[src/rtl/hybridsub8_pipe.sv]
`default_nettype none
// ============================================================================
// Module   : hybridsub8_pipe
// Brief    : Two-stage pipelined 8-bit subtractor D = X - Y - Bin. Stage 1 is a
//            6-bit carry lookahead, stage 2 ripples bits 7:6. Both sides use a
//            valid/ready handshake. Optional macro HYBRIDSUB8_SAT_EN enables
//            unsigned saturation to zero on borrow-out.
// Revision : 1.0 - initial release
// ============================================================================
module hybridsub8_pipe (
  input  logic       clk,
  input  logic       rst,
  input  logic       in_valid,
  output logic       in_ready,
  input  logic [7:0] Xi,
  input  logic [7:0] Yi,
  input  logic       Bin,
  output logic       out_valid,
  input  logic       out_ready,
  output logic [7:0] Di,
  output logic       Bout,
  output logic       Vout,
  output logic       Zout
);

  logic       s1_valid_q, s1_valid_d;
  logic [5:0] s1_dlo_q,   s1_dlo_d;
  logic       s1_c6_q,    s1_c6_d;
  logic [1:0] s1_xhi_q,   s1_xhi_d;
  logic [1:0] s1_nyhi_q,  s1_nyhi_d;

  logic       s2_valid_q, s2_valid_d;
  logic [7:0] s2_diff_q,  s2_diff_d;
  logic       s2_bout_q,  s2_bout_d;
  logic       s2_vout_q,  s2_vout_d;
  logic       s2_zout_q,  s2_zout_d;

  logic       s1_adv;
  logic       in_xfer;
  logic       out_xfer;

  logic [5:0] p;
  logic [5:0] g;
  logic [6:0] c;
  logic       c7;
  logic       c8;
  logic [7:0] diff_raw;

  // Handshake: stage 1 may move whenever stage 2 is empty or draining.
  always_comb begin
    out_xfer = s2_valid_q & out_ready;
    s1_adv   = s1_valid_q & (~s2_valid_q | out_ready);
    in_ready = ~rst & (~s1_valid_q | s1_adv);
    in_xfer  = in_valid & in_ready;
  end

  // Stage 1: subtract as X + ~Y + ~Bin with flat two-level lookahead.
  always_comb begin
    p    = Xi[5:0] ^ ~Yi[5:0];
    g    = Xi[5:0] & ~Yi[5:0];
    c[0] = ~Bin;
    c[1] = g[0] | (p[0] & c[0]);
    c[2] = g[1] | (p[1] & g[0]) | (p[1] & p[0] & c[0]);
    c[3] = g[2] | (p[2] & g[1]) | (p[2] & p[1] & g[0])
         | (p[2] & p[1] & p[0] & c[0]);
    c[4] = g[3] | (p[3] & g[2]) | (p[3] & p[2] & g[1])
         | (p[3] & p[2] & p[1] & g[0])
         | (p[3] & p[2] & p[1] & p[0] & c[0]);
    c[5] = g[4] | (p[4] & g[3]) | (p[4] & p[3] & g[2])
         | (p[4] & p[3] & p[2] & g[1])
         | (p[4] & p[3] & p[2] & p[1] & g[0])
         | (p[4] & p[3] & p[2] & p[1] & p[0] & c[0]);
    c[6] = g[5] | (p[5] & g[4]) | (p[5] & p[4] & g[3])
         | (p[5] & p[4] & p[3] & g[2])
         | (p[5] & p[4] & p[3] & p[2] & g[1])
         | (p[5] & p[4] & p[3] & p[2] & p[1] & g[0])
         | (p[5] & p[4] & p[3] & p[2] & p[1] & p[0] & c[0]);
  end

  // Stage 2: ripple the upper two bits from the registered C6.
  always_comb begin
    c7       = (s1_xhi_q[0] & s1_nyhi_q[0])
             | ((s1_xhi_q[0] ^ s1_nyhi_q[0]) & s1_c6_q);
    c8       = (s1_xhi_q[1] & s1_nyhi_q[1])
             | ((s1_xhi_q[1] ^ s1_nyhi_q[1]) & c7);
    diff_raw = {s1_xhi_q[1] ^ s1_nyhi_q[1] ^ c7,
                s1_xhi_q[0] ^ s1_nyhi_q[0] ^ s1_c6_q,
                s1_dlo_q};
  end

  always_comb begin
    s1_valid_d = s1_valid_q;
    s1_dlo_d   = s1_dlo_q;
    s1_c6_d    = s1_c6_q;
    s1_xhi_d   = s1_xhi_q;
    s1_nyhi_d  = s1_nyhi_q;
    if (in_xfer) begin
      s1_valid_d = 1'b1;
      s1_dlo_d   = p ^ c[5:0];
      s1_c6_d    = c[6];
      s1_xhi_d   = Xi[7:6];
      s1_nyhi_d  = ~Yi[7:6];
    end else if (s1_adv) begin
      s1_valid_d = 1'b0;
    end

    s2_valid_d = s2_valid_q;
    s2_diff_d  = s2_diff_q;
    s2_bout_d  = s2_bout_q;
    s2_vout_d  = s2_vout_q;
    s2_zout_d  = s2_zout_q;
    if (s1_adv) begin
      s2_valid_d = 1'b1;
      s2_bout_d  = ~c8;
      s2_vout_d  = c8 ^ c7;
`ifdef HYBRIDSUB8_SAT_EN
      // A borrow means the true result is negative: clamp to zero.
      if (~c8) begin
        s2_diff_d = 8'h00;
        s2_zout_d = 1'b1;
      end else begin
        s2_diff_d = diff_raw;
        s2_zout_d = ~|diff_raw;
      end
`else
      s2_diff_d  = diff_raw;
      s2_zout_d  = ~|diff_raw;
`endif
    end else if (out_xfer) begin
      s2_valid_d = 1'b0;
    end
  end

  always_ff @(posedge clk) begin
    if (rst) begin
      s1_valid_q <= 1'b0;
      s1_dlo_q   <= 6'h00;
      s1_c6_q    <= 1'b0;
      s1_xhi_q   <= 2'b00;
      s1_nyhi_q  <= 2'b00;
      s2_valid_q <= 1'b0;
      s2_diff_q  <= 8'h00;
      s2_bout_q  <= 1'b0;
      s2_vout_q  <= 1'b0;
      s2_zout_q  <= 1'b0;
    end else begin
      s1_valid_q <= s1_valid_d;
      s1_dlo_q   <= s1_dlo_d;
      s1_c6_q    <= s1_c6_d;
      s1_xhi_q   <= s1_xhi_d;
      s1_nyhi_q  <= s1_nyhi_d;
      s2_valid_q <= s2_valid_d;
      s2_diff_q  <= s2_diff_d;
      s2_bout_q  <= s2_bout_d;
      s2_vout_q  <= s2_vout_d;
      s2_zout_q  <= s2_zout_d;
    end
  end

  always_comb begin
    out_valid = s2_valid_q;
    Di        = s2_diff_q;
    Bout      = s2_bout_q;
    Vout      = s2_vout_q;
    Zout      = s2_zout_q;
  end

endmodule
`default_nettype wire

[config.mk]
export PLATFORM = ihp-sg13g2
export DESIGN_NAME = hybridsub8_pipe
export DESIGN_NICKNAME = d
export VERILOG_FILES = /design/src/rtl/hybridsub8_pipe.sv
export SDC_FILE = /design/constraint.sdc
export NUM_CORES = 1
export LEC_CHECK = 0
export ABC_AREA = 1
export BUFFER_PORTS_ARGS = -buffer_cell sg13g2_buf_1
export CAP_MARGIN = 20
export CORE_AREA = 20 20 92 95
export CTS_CLUSTER_SIZE = 7
export DETAILED_ROUTE_END_ITERATION = 10
export DIE_AREA = 0 0 112 115
export PLACE_DENSITY = 0.8
export SKIP_LAST_GASP = 1
export SYNTH_ARGS = -nofsm -noshare
export SYNTH_HDL_FRONTEND = slang
export SYNTH_SLANG_ARGS = --single-unit
[constraint.sdc]
create_clock -name clk -period 1.16 [get_ports clk]
set_input_delay 0.116 -clock clk [delete_from_list [all_inputs] [get_ports clk]]
set_output_delay 0.116 -clock clk [all_outputs]
set_load 0.02 [all_outputs]
==> run metrics <==
commonest non-fill, non-tap cell in the layout=buf_1; most frequent cells in the layout=buf_1 (39), dfrbpq_1 (24), tiehi (24); drt initial violations=33; core area=approximately 5100 sq um; post-synthesis xor/xnor area fraction=around 7%; grt ovf=0; Fin. Hold Viols=0; WHS Endpoint=s1_nyhi_q[1]; Worst Hold Class=input port to flip-flop; FF+latch count, synth=24; RSZ-0062 raised after global routing=false; pwr/cell area=roughly 630 nW/um^2; Worst Max-Slew Pin Slew=0.1674 ns; Post-Route Setup TNS=0 ns; Mean Syn Cell Area=15.76 sq um; drt first pass iters=4; max-fanout violation count=0; H-tree depth=2; hold path depth=2; initial antenna violation count=0; PortBufs=33; fin crit share=88.65%; maxcap violations=0; CTS Sinks=24; switching share of power=~17%; DRT Wirelength=between 3 and 4 mm; register area share after synthesis=between 50% and 60%; Worst Skew=0.002387 ns; IO Count=34; crit path DAT=1.09 ns; Hold Slack=0.05443 ns; hold buffers post-CTS=0; DIE AREA=12880 sq um; largest family of logic cells by synthesized area=simple AND/OR/NAND/NOR gates; cts repair resizes=0; DR vias=1000; FF-to-FF path depth=6; Slew headroom=between 90 and 100%; final slew viol count=0; share of layout cells above drive strength 1=between 8 and 9%; compound-cell area share of the yosys netlist=16.58%; register share of total power=70.3%; clock latency on the worst-skew pair=0.19 ns; NumNets Final=229; post-synthesis cell type count=22; Post-route DRC=0; Critical Path End Type=flip-flop; CP Launch Type=flip-flop; Clock power frac=between 10% and 20%; Final Wtd Congestion=0.4933; logic gate share of total power=11.2%; Post CTS Setup Buffer Count=0; maximum number of pins on one net before global-route repair=9; Tmin final=1.028 ns; Antenna diodes=0; TritonCTS buffer count=5; Crit Path Max Fanout=3; Die W=112 um; net switching power=297.4 uW; hold path startpoint=Yi[7]; proportion of synthesized area in mux cells=0%; reg2reg end=Zout; detailed placer's ending HPWL=3.007 mm; Crit Path Class=flip-flop to flip-flop; Final Power=about 1700 uW; Reg2Reg Setup Slack=between 0.1 and 0.15 ns; CTS tree=built; max frequency=~970 MHz; # Taps=0; RR Startpoint=s1_nyhi_q[0]; count of final setup violators=0; Crit path required time=about 1.2 ns; all-layer global routing usage=4.183%; Via density=4.854; Clock Tree Buf Depth=2; clock slew at reported path FFs=0.04 ns; DR WL/cell=roughly 17 um; initial core utilization=a little over two fifths; Peak VDD IR=4.957 mV; netlist area before placement=2253 sq um; num rows=19; clock tree root driver cell=buf_4; Die Y=115 um; synth warn=1; area growth from synthesis to layout=21.82%; cell count after synthesis=143; number of global-route vias before repair=1078; Lkg Pwr=between 0.15 and 0.2 uW; Int Power=roughly 1400 uW; status=finished clean; Simple-Gate Fraction of Synth Area=18.12%; first-pass GRT wire length=5.824 mm; Routed Antenna Nets=0
## layer usage
metal,vias up,wire [um],GRT usage (%)
Metal5,-,0,0
Metal4,0,37,0
Metal3,5,1455,6.116
Metal2,402,2002,11.43
Metal1,593,-,-
## critical path, stage by stage (launching register included)
cell,delay [ns]
dfrbpq_1,0.20
xor2_1,0.12
and2_1,0.09
a21oi_1,0.14
xnor2_1,0.15
nand4_1,0.12
a21oi_1,0.08
## kinds of logic after synthesis
logic type             Yosys count
AO/OA/AOI/OAI                   41
XOR/XNOR                        11
buffers and inverters           20
flip-flops                      24
other                            1
AND/OR/NAND/NOR                 46
## cell type report
| class | count | area (sq um) |
|---|---|---|
| flip-flops and latches | 24 | 1176 |
| clock buffers | 5 | 72.58 |
| inverters | 16 | 97.98 |
| fillers | 300 | 2391 |
| repair buffers | 39 | 283.0 |
| tie cells | 24 | 174.2 |
| multi-input cells | 98 | 941.7 |
## Yosys cell counts
master,n,area [sq um]
a22oi_1,1,10.85
nor4_1,1,10.89
xnor2_1,10,145.2
inv_4,2,21.77
inv_1,14,76.20
a21oi_1,19,172.4
nand2_2,9,97.98
nor2_2,1,10.89
nor2_1,8,58.06
buf_2,1,9.072
nand3_1,8,72.58
buf_1,3,21.77
and2_1,1,9.072
nand2b_1,6,54.43
xor2_1,1,14.52
dfrbpq_1,24,1176
nor3_1,1,9.072
or2_1,1,9.072
o21ai_1,21,190.5
nand4_1,1,10.89
nand2_1,9,65.32
tiehi,1,7.258
## worst max path at each step
stage             endpoint  cells after the start    startpoint
2_1_floorplan  s1_dlo_q[1]                      7     out_valid
3_3_place_gp   s1_dlo_q[5]                     15         Yi[0]
3_5_place_dp   s1_dlo_q[5]                     15         Yi[0]
4_1_cts               Zout                      6  s1_nyhi_q[0]
5_1_grt               Zout                      6  s1_nyhi_q[0]
6_report              Zout                      6  s1_nyhi_q[0]
## through the flow
stage / setup slack, ns / util (%) / std cells / instance area (sq um)
2_1_floorplan: 0.1467 / - / 166 / 2420
3_3_place_gp: 0.1296 / 52.03 / 201 / 2673
3_5_place_dp: 0.09520 / 52.03 / 201 / 2673
4_1_cts: 0.1258 / 53.44 / 206 / 2745
5_1_grt: 0.02402 / 53.44 / 206 / 2745
6_report: 0.1317 / 53.44 / 206 / 2745
## registers in the layout, indices dropped and copies added, names as in the netlist
signal      count
s1_dlo_q        6
Bout            1
s1_c6_q         1
Vout            1
Di              8
s1_valid_q      1
s1_xhi_q        2
Zout            1
s1_nyhi_q       2
out_valid       1
## power groups by stage
stage / combinational [uW] / clock [uW] / sequential, uW
5_1_grt: 221 / 361 / 1210
3_5_place_dp: 194 / 0 / 1220
2_1_floorplan: 127 / 0 / 1230
3_3_place_gp: 190 / 0 / 1220
4_1_cts: 195 / 330 / 1210
6_report: 193 / 317 / 1210
Note: power is estimated with default switching activity, not from simulation.
